<file path="config.mk">
export PLATFORM = asap7
export DESIGN_NAME = pipe_stage_skid_flat
export DESIGN_NICKNAME = d
export VERILOG_FILES = /design/src/rtl/pipe_stage_skid_if.sv /design/src/rtl/pipe_stage_skid.sv /design/src/flat_wrapper.sv
export SDC_FILE = /design/constraint.sdc
export NUM_CORES = 1
export LEC_CHECK = 0
export ABC_AREA = 1
export BUFFER_PORTS_ARGS = -buffer_cell BUFx2_ASAP7_75t_R
export CAP_MARGIN = 40
export CORE_MARGIN = 1.2
export CORE_UTILIZATION = 61
export CORNER = WC
export CTS_CLUSTER_DIAMETER = 50
export DETAILED_ROUTE_END_ITERATION = 10
export HOLD_SLACK_MARGIN = 2.0
export PLACE_DENSITY = 0.87
export SKIP_LAST_GASP = 1
export SLEW_MARGIN = 0
export SYNTH_ARGS = -nofsm -noshare
export SYNTH_HDL_FRONTEND = slang
export SYNTH_SLANG_ARGS = --single-unit
</file>
<file path="constraint.sdc">
# times in ps, capacitances in fF
create_clock -name clk -period 3320 [get_ports clk]
set_input_delay 332 -clock clk [delete_from_list [all_inputs] [get_ports clk]]
set_output_delay 332 -clock clk [all_outputs]
set_load 0.5 [all_outputs]
</file>
<file path="src/rtl/pipe_stage_skid_if.sv">
// Valid/ready payload channel between pipeline stages.
// The master drives valid and data. The slave drives ready.
interface pipe_stage_skid_if #(
    parameter int DATA_W = 106
);
    logic              valid;
    logic              ready;
    logic [DATA_W-1:0] data;

    modport master (output valid, output data, input ready);
    modport slave  (input valid, input data, output ready);
endinterface

</file>
<file path="src/rtl/pipe_stage_skid.sv">
// Pipeline stage register with an optional 2-entry skid buffer, synchronous flush,
// occupancy reporting and a saturating stall counter.
module pipe_stage_skid #(
    parameter int DATA_W  = 106,
    parameter int SKID_EN = 1,
    parameter int CNT_W   = 16
) (
    input  logic               clk,
    input  logic               rst,
    input  logic               flush_i,
    input  logic               cnt_clr_i,
    pipe_stage_skid_if.slave   in_i,
    pipe_stage_skid_if.master  out_o,
    output logic [1:0]         occ_o,
    output logic [CNT_W-1:0]   stall_cnt_o
);

    // The encoding doubles as the occupancy count.
    typedef enum logic [1:0] {
        EMPTY = 2'd0,
        ONE   = 2'd1,
        TWO   = 2'd2
    } state_t;

    state_t             state_q, state_d;
    logic [DATA_W-1:0]  main_q, main_d;
    logic [DATA_W-1:0]  skid_q, skid_d;
    logic [CNT_W-1:0]   cnt_q, cnt_d;
    logic               in_ready;
    logic               out_valid;
    logic               accept;
    logic               emit;

    assign out_valid = (state_q != EMPTY);

    // With the skid buffer, in_ready depends only on registered state.
    // That keeps out_ready off any combinational path.
    assign in_ready  = (SKID_EN != 0) ? (state_q != TWO) : (!out_valid || out_o.ready);
    assign accept    = in_i.valid && in_ready;
    assign emit      = out_valid && out_o.ready;

    assign in_i.ready   = in_ready;
    assign out_o.valid  = out_valid;
    assign out_o.data   = main_q;
    assign occ_o        = state_q;
    assign stall_cnt_o  = cnt_q;

    always_comb begin
        state_d = state_q;
        main_d  = main_q;
        skid_d  = skid_q;
        if (flush_i) begin
            state_d = EMPTY;
        end else begin
            case (state_q)
                EMPTY: begin
                    if (accept) begin
                        state_d = ONE;
                        main_d  = in_i.data;
                    end
                end
                ONE: begin
                    if (accept && emit) begin
                        main_d = in_i.data;
                    end else if (accept) begin
                        state_d = TWO;
                        skid_d  = in_i.data;
                    end else if (emit) begin
                        state_d = EMPTY;
                    end
                end
                TWO: begin
                    if (emit) begin
                        state_d = ONE;
                        main_d  = skid_q;
                    end
                end
                default: state_d = EMPTY;
            endcase
        end
    end

    // A clear beats a same-cycle increment. A flush does not affect the counter.
    always_comb begin
        cnt_d = cnt_q;
        if (cnt_clr_i) begin
            cnt_d = '0;
        end else if (out_valid && !out_o.ready && (cnt_q != {CNT_W{1'b1}})) begin
            cnt_d = cnt_q + {{(CNT_W-1){1'b0}}, 1'b1};
        end
    end

    always_ff @(posedge clk or posedge rst) begin
        if (rst) begin
            state_q <= EMPTY;
            main_q  <= '0;
            skid_q  <= '0;
            cnt_q   <= '0;
        end else begin
            state_q <= state_d;
            main_q  <= main_d;
            skid_q  <= skid_d;
            cnt_q   <= cnt_d;
        end
    end

endmodule
</file>
<file path="src/flat_wrapper.sv">
// flat-port wrapper written by rule: the top's interface ports become plain ports
module pipe_stage_skid_flat 
#(
    parameter int DATA_W  = 106,
    parameter int SKID_EN = 1,
    parameter int CNT_W   = 16
)
  (clk, rst, flush_i, cnt_clr_i, occ_o, stall_cnt_o, in_i_valid, in_i_data, in_i_ready, out_o_valid, out_o_data, out_o_ready);
  pipe_stage_skid_if #(.DATA_W(DATA_W)) in_i_i ();
  pipe_stage_skid_if #(.DATA_W(DATA_W)) out_o_i ();
  input  logic clk;
  input  logic rst;
  input  logic flush_i;
  input  logic cnt_clr_i;
  output logic [1:0] occ_o;
  output logic [CNT_W-1:0] stall_cnt_o;
  input wire logic [$bits(in_i_i.valid)-1:0] in_i_valid;
  input wire logic [$bits(in_i_i.data)-1:0] in_i_data;
  output wire logic [$bits(in_i_i.ready)-1:0] in_i_ready;
  output wire logic [$bits(out_o_i.valid)-1:0] out_o_valid;
  output wire logic [$bits(out_o_i.data)-1:0] out_o_data;
  input wire logic [$bits(out_o_i.ready)-1:0] out_o_ready;
  assign in_i_i.valid = in_i_valid;
  assign in_i_i.data = in_i_data;
  assign in_i_ready = in_i_i.ready;
  assign out_o_valid = out_o_i.valid;
  assign out_o_data = out_o_i.data;
  assign out_o_i.ready = out_o_ready;
  pipe_stage_skid #(.DATA_W(DATA_W), .SKID_EN(SKID_EN), .CNT_W(CNT_W)) u_core (.clk(clk), .rst(rst), .flush_i(flush_i), .cnt_clr_i(cnt_clr_i), .in_i(in_i_i), .out_o(out_o_i), .occ_o(occ_o), .stall_cnt_o(stall_cnt_o));
endmodule
</file>
==> qor.csv, run 1 <==
metric;value;unit
cts_sinks;230;
fmax;1.13;GHz
path_max_fanout;73;
viasPerCell;6.64;
finalHoldViolCount;0;
r2r-start;u_core.occ_o[0];
yosysSeqAreaShare;0.519;
final.period_utilization;0.267;
htree_levels;1;
cp-start-kind;flip-flop;
synth.cell_area;168;um^2
synthFlopType;DFFASRHQNx1;
coreArea;268;um^2
wl_per_cell;1.86;um
area_growth;19.7;%
synth_async_sr_flop_share;1.00;
hold_path_class;flip-flop to flip-flop;
cts_root_buf;BUFx4;
power_density;1190;nW/um^2
drt_iter0_markers;369;
cap_violations;0;
drtPass1Iterations;4;
crit_type;flip-flop to flip-flop;
avgSynthCellArea;0.142;um^2
synthCells;1185;
start_util;0.628;
dp_hpwl;2.31;mm
finalCoreUtilization;0.752;
nets;1734;
finalMaxSlewViolations;0;
max_stage_delay;143;ps
synth_top_cells_by_area;DFFASRHQNx1 52%, NOR2x1 12%, AO21x1 11%;
setup_viol;0;
wl_m3;1.56;mm
post-route-min-period;888;ps
die_width;19.0;um
fp-row-count;60;
path_cells;INVx3, NOR2x2, BUFx5, BUFx5, BUFx3, NOR2x1, AO21x1, NOR2x1, AO21x1;
dieArea;361;um^2
cp_slowest_cell;BUFx5;
whs;94.1;ps
place_inst;1712;
synth_top_area_frac;0.519;
clk_pin_slew_worst_paths;23;ps
grt_max_degree;91;
die_h;19.0;um
crit_path_start;u_core.occ_o[0];
wl_m4;447;um
clock_latency;145;ps
final_cells;1760;
grt_pass1_wl;5.34;mm
routed_wirelength;3.28;mm
finalSetupTns;0;ps
synth_commonest_cells;236 x NOR2x1, 230 x DFFASRHQNx1, 216 x AO21x1;
rsz0062_at_grt;no;
yosysWarnings;1;
numCtsBuffers;28;
skew;11.8;ps
irDropWorstVdd;0.000905;V
relSlewSlack;0.0231;
ys_ff_latch;230;
clockBufferDepth;3;
vias;11700;
cp.required;3427;ps
io_pins;238;
tightest_slew;313;ps
grt_pass1_vias;10900;
n_antenna_cell;0;
gp_congestion;0.546;
cts_tree;done;
ant_nets;0;
outcome;complete, no violations;
drc;0;
worstPathArrival;995;ps
min_from;u_core.stall_cnt_o[14];
synthDistinctLibCells;24;
crit_path_end_kind;flip-flop;
io_buffers;237;
post-synth-top-count-cell;NOR2x1;
wl_m2;1.09;mm
track_usage;0.109;
p_leak;1810;nW
holdBufCountCts;0;
drive_above_1_share;0.260;
postCtsResizedCells;0;
grt.overflow.total;0;
yosys.area.top_type;DFFASRHQNx1;
post_cts.repair.setup_buffers;0;
## per-layer routing
layer | vias up | GRT usage
M3 | 837 | 0.214
M4 | 161 | 0.0346
M1 | 4372 | -
M2 | 6311 | 0.254
M6 | 0 | 0
M5 | 4 | 0.0365
M7 | - | 0
## placed cells by master (no fill, tap or decap), types with 12 or more instances in the layout
cell type | synthesis | final
AOI21x1 | 12 | 12
TIEHIx1 | 1 | 230
NOR2x1 | 236 | 236
INVx1 | 129 | 128
BUFx2 | 61 | 252
NAND2x1 | 133 | 133
BUFx8 | 0 | 29
AO21x1 | 216 | 216
OA21x2 | 106 | 106
OAI21x1 | 13 | 13
DFFASRHQNx1 | 230 | 230
## stage by stage
stage	setup slack, ps	cell area [um^2]	total power [mW]
3_5_place_dp	2451	194	0.189
3_3_place_gp	2456	194	0.187
5_1_grt	2397	201	0.248
4_1_cts	2432	201	0.240
6_report	2432	201	0.240
2_1_floorplan	1873	178	0.170
## report_power, final
| part | internal (mW) | switching (mW) |
|---|---|---|
| combinational | 0.0425 | 0.0339 |
| sequential | 0.0967 | 0.0131 |
| clock | 0.0301 | 0.0218 |
## worst paths after layout
kind,end,slack (ps),cells past startpoint
worst max register to register,u_core.out_o.data[37],2432,9
worst min-delay path,u_core.stall_cnt_o[14],94,1
worst max-delay path,u_core.out_o.data[37],2432,9
min in group asynchronous,u_core.out_o.data[64],246,2
max in group asynchronous,u_core.out_o.data[17],2830,3
worst min register to register,u_core.stall_cnt_o[14],94,1
## flip-flops by register name (all words and copies together), names as in the netlist
register,cells
u_core.skid_q,106
u_core.occ_o,2
u_core.out_o.data,106
u_core.stall_cnt_o,16
## critical path: cells and delay by family, from the launching register on
kind	cells	cell delay (ps)
DFF	1	121
AOI/OAI and AO/OA	2	73
and+or+nand+nor	3	161
buffers and inverters	4	456
## area by class of cell
class                           instances  area [um^2]
Tie cell                              230         10.1
Inverter                              133         5.93
Clock inverter                          1       0.0875
Multi-Input combinational cell        749         69.1
Fill cell                            1342         66.4
Tap cell                              120         3.50
Clock buffer                           47         6.87
Timing Repair Buffer                  250         18.6
Sequential cell                       230         87.2
## cell families (layout without fill, tap and decap cells)
group	after synthesis	in the layout	share of synthesized area
XOR/XNOR	5	5	0.00477
other	1	230	0.000260
buffers and inverters	205	431	0.0703
AND/OR/NAND/NOR	397	397	0.212
AO/OA/AOI/OAI	347	347	0.194
flip-flops	230	230	0.519
No activity file was read; power rests on OpenSTA's default activity.
==> run 2, diff against run 1 <==
--- a/config.mk
+++ b/config.mk
@@ -9,12 +9,12 @@
 export BUFFER_PORTS_ARGS = -buffer_cell BUFx2_ASAP7_75t_R
 export CAP_MARGIN = 40
 export CORE_MARGIN = 1.2
-export CORE_UTILIZATION = 61
+export CORE_UTILIZATION = 57
 export CORNER = WC
 export CTS_CLUSTER_DIAMETER = 50
 export DETAILED_ROUTE_END_ITERATION = 10
 export HOLD_SLACK_MARGIN = 2.0
-export PLACE_DENSITY = 0.87
+export PLACE_DENSITY = 0.82
 export SKIP_LAST_GASP = 1
 export SLEW_MARGIN = 0
 export SYNTH_ARGS = -nofsm -noshare
==> constraint.sdc (replaced) <==
# times in ps, capacitances in fF
create_clock -name clk -period 820 [get_ports clk]
set_input_delay 82 -clock clk [delete_from_list [all_inputs] [get_ports clk]]
set_output_delay 82 -clock clk [all_outputs]
set_load 0.5 [all_outputs]
==> run 2 against run 1 <==
Effect of this change:
- the flow now finishes with violations (max-slew violations)
- sequential power grew to 4.0 times the previous value
- combinational power grew to 4.2 times the previous value
- total power grew to 4.2 times the previous value
- final cell count rose by 13%
- clock-buffer cell count up 4
- critical path type unchanged
==> qor.csv, run 2 (synthesis gave the netlist of run 1 again) <==
metric;value;unit
outcome;finished with violations;
violations;max-slew violations;
n_antenna_cell;0;
p_leak;2050;nW
final_common_cell;BUFx2;
cts_tree;done;
setup_viol;0;
worstPathArrival;736;ps
cp-start-kind;flip-flop;
power.switching;0.289;mW
vias;13000;
cp.required;949;ps
rsz0062_at_grt;no;
dp_hpwl;2.28;mm
top_layer;M5;
post_cts.repair.setup_buffers;0;
rr_worst_depth;8;
die_width;19.6;um
fp-row-count;63;
p_comb_frac;0.324;
layout_common_cells;465 x BUFx2, 236 x NOR2x1, 230 x DFFASRHQNx1, 230 x TIEHIx1, 216 x AO21x1;
grt_pass1_vias;12000;
finalMaxSlewViolations;41;
clockBufferDepth;3;
drive_above_1_share;0.350;
io_buffers;237;
final_cells;1991;
power_density;4620;nW/um^2
r2r_slack;212;ps
cts_root_buf;BUFx4;
wl_m2;1.21;mm
path_max_fanout;84;
numCtsBuffers;28;
whs;9.48;ps
pwr-share-seq;0.440;
drt_iter0_markers;439;
coreArea;291;um^2
path_cells;INVx3, NOR2x2, INVx2, AOI21x1, NAND2x1, BUFx6f, NOR2x1, AO21x1;
critPathBufInv;3;
drtPass1Iterations;4;
area_growth;30.3;%
setup_slack;212;ps
io_pins;238;
cp_slowest_cell;DFFASRHQNx1;
routed_wirelength;3.67;mm
irDropWorstVdd;0.00250;V
intPower;0.722;mW
critical_path_depth;8;
start_util;0.577;
ant_nets;0;
htree_levels;1;
min_to;u_core.stall_cnt_o[1];
clk_pin_slew_worst_paths;24;ps
viasPerCell;6.51;
wl_m3;1.82;mm
wl_per_cell;1.84;um
post-route-min-period;608;ps
die_h;19.6;um
cts_sinks;230;
min_from;cnt_clr_i;
crit_type;flip-flop to flip-flop;
dieArea;383;um^2
fillers;1306;
grt_max_degree;97;
gp_congestion;0.548;
final.period_utilization;0.741;
r2r-end;u_core.out_o.data[31];
critPathTopFamily;simple AND/OR/NAND/NOR gates;
clock_latency;144;ps
swShare;0.285;
hold_path_class;primary input to flip-flop;
track_usage;0.113;
fmax;1.65;GHz
drc;0;
max_stage_delay;129;ps
grt_pass1_wl;5.86;mm
p_clk_frac;0.236;
finalCoreUtilization;0.752;
place_inst;1723;
cap_violations;0;
tightest_slew;345;ps
grt.overflow.total;0;
nets;1955;
finalSetupTns;0;ps
preCtsSetupSlack;259;ps
crit_path_end_kind;flip-flop;
whs_path_depth;4;
wl_m4;475;um
r2r-start;u_core.occ_o[0];
skew;11.1;ps
finalHoldViolCount;0;
relSlewSlack;-0.0767;
## run 2: per-layer routing
layer	global-route usage	vias to the layer above
M5	0.0289	0
M2	0.257	6992
M4	0.0309	164
M3	0.236	993
M6	0	0
M1	-	4818
M7	0	-
## run 2: worst max-delay path by stage
stage | endpoint | start | slack (ps)
floorplan | u_core.occ_o[0] | rst | 194
global placement | u_core.out_o.data[3] | u_core.occ_o[0] | 268
detailed placement | u_core.out_o.data[32] | u_core.occ_o[0] | 259
CTS | u_core.out_o.data[25] | u_core.occ_o[0] | 247
global route | u_core.out_o.data[3] | u_core.occ_o[0] | 211
finish | u_core.out_o.data[31] | u_core.occ_o[0] | 212
## run 2: per-stage QoR
stage               power, mW  instance area [um^2]
finish                   1.01                   219
global route             1.05                   219
global placement        0.752                   195
detailed placement      0.757                   195
CTS                      1.01                   219
floorplan               0.680                   178
## run 2: worst register-to-register path, stage delays in order, from the launching register on
cell	delay, ps
DFFASRHQNx1	129
INVx3	32
NOR2x2	72
INVx2	34
AOI21x1	21
NAND2x1	36
BUFx6f	61
NOR2x1	163
AO21x1	44
## run 2: power by group through the flow
stage | logic (mW) | registers (mW) | clock network (mW)
after floorplan | 0.235 | 0.445 | 0
after global placement | 0.305 | 0.447 | 0
after detailed placement | 0.308 | 0.449 | 0
after CTS | 0.324 | 0.445 | 0.241
after global routing | 0.345 | 0.451 | 0.250
final | 0.328 | 0.445 | 0.239
## run 2: cell type report
type	instances	area, um^2	share of cell area
Sequential cell	230	87.2	0.398
Multi-Input combinational cell	749	69.1	0.315
Timing Repair Buffer	471	34.9	0.159
Tie cell	230	10.1	0.0459
Clock buffer	51	8.18	0.0373
Inverter	133	5.96	0.0272
Tap cell	126	3.67	0.0168
Clock inverter	1	0.0729	0.000333
## run 2: timing repair
action	in CTS	in global routing
gates resized for setup	0	0
hold endpoints to repair	154	5
hold buffers	211	5
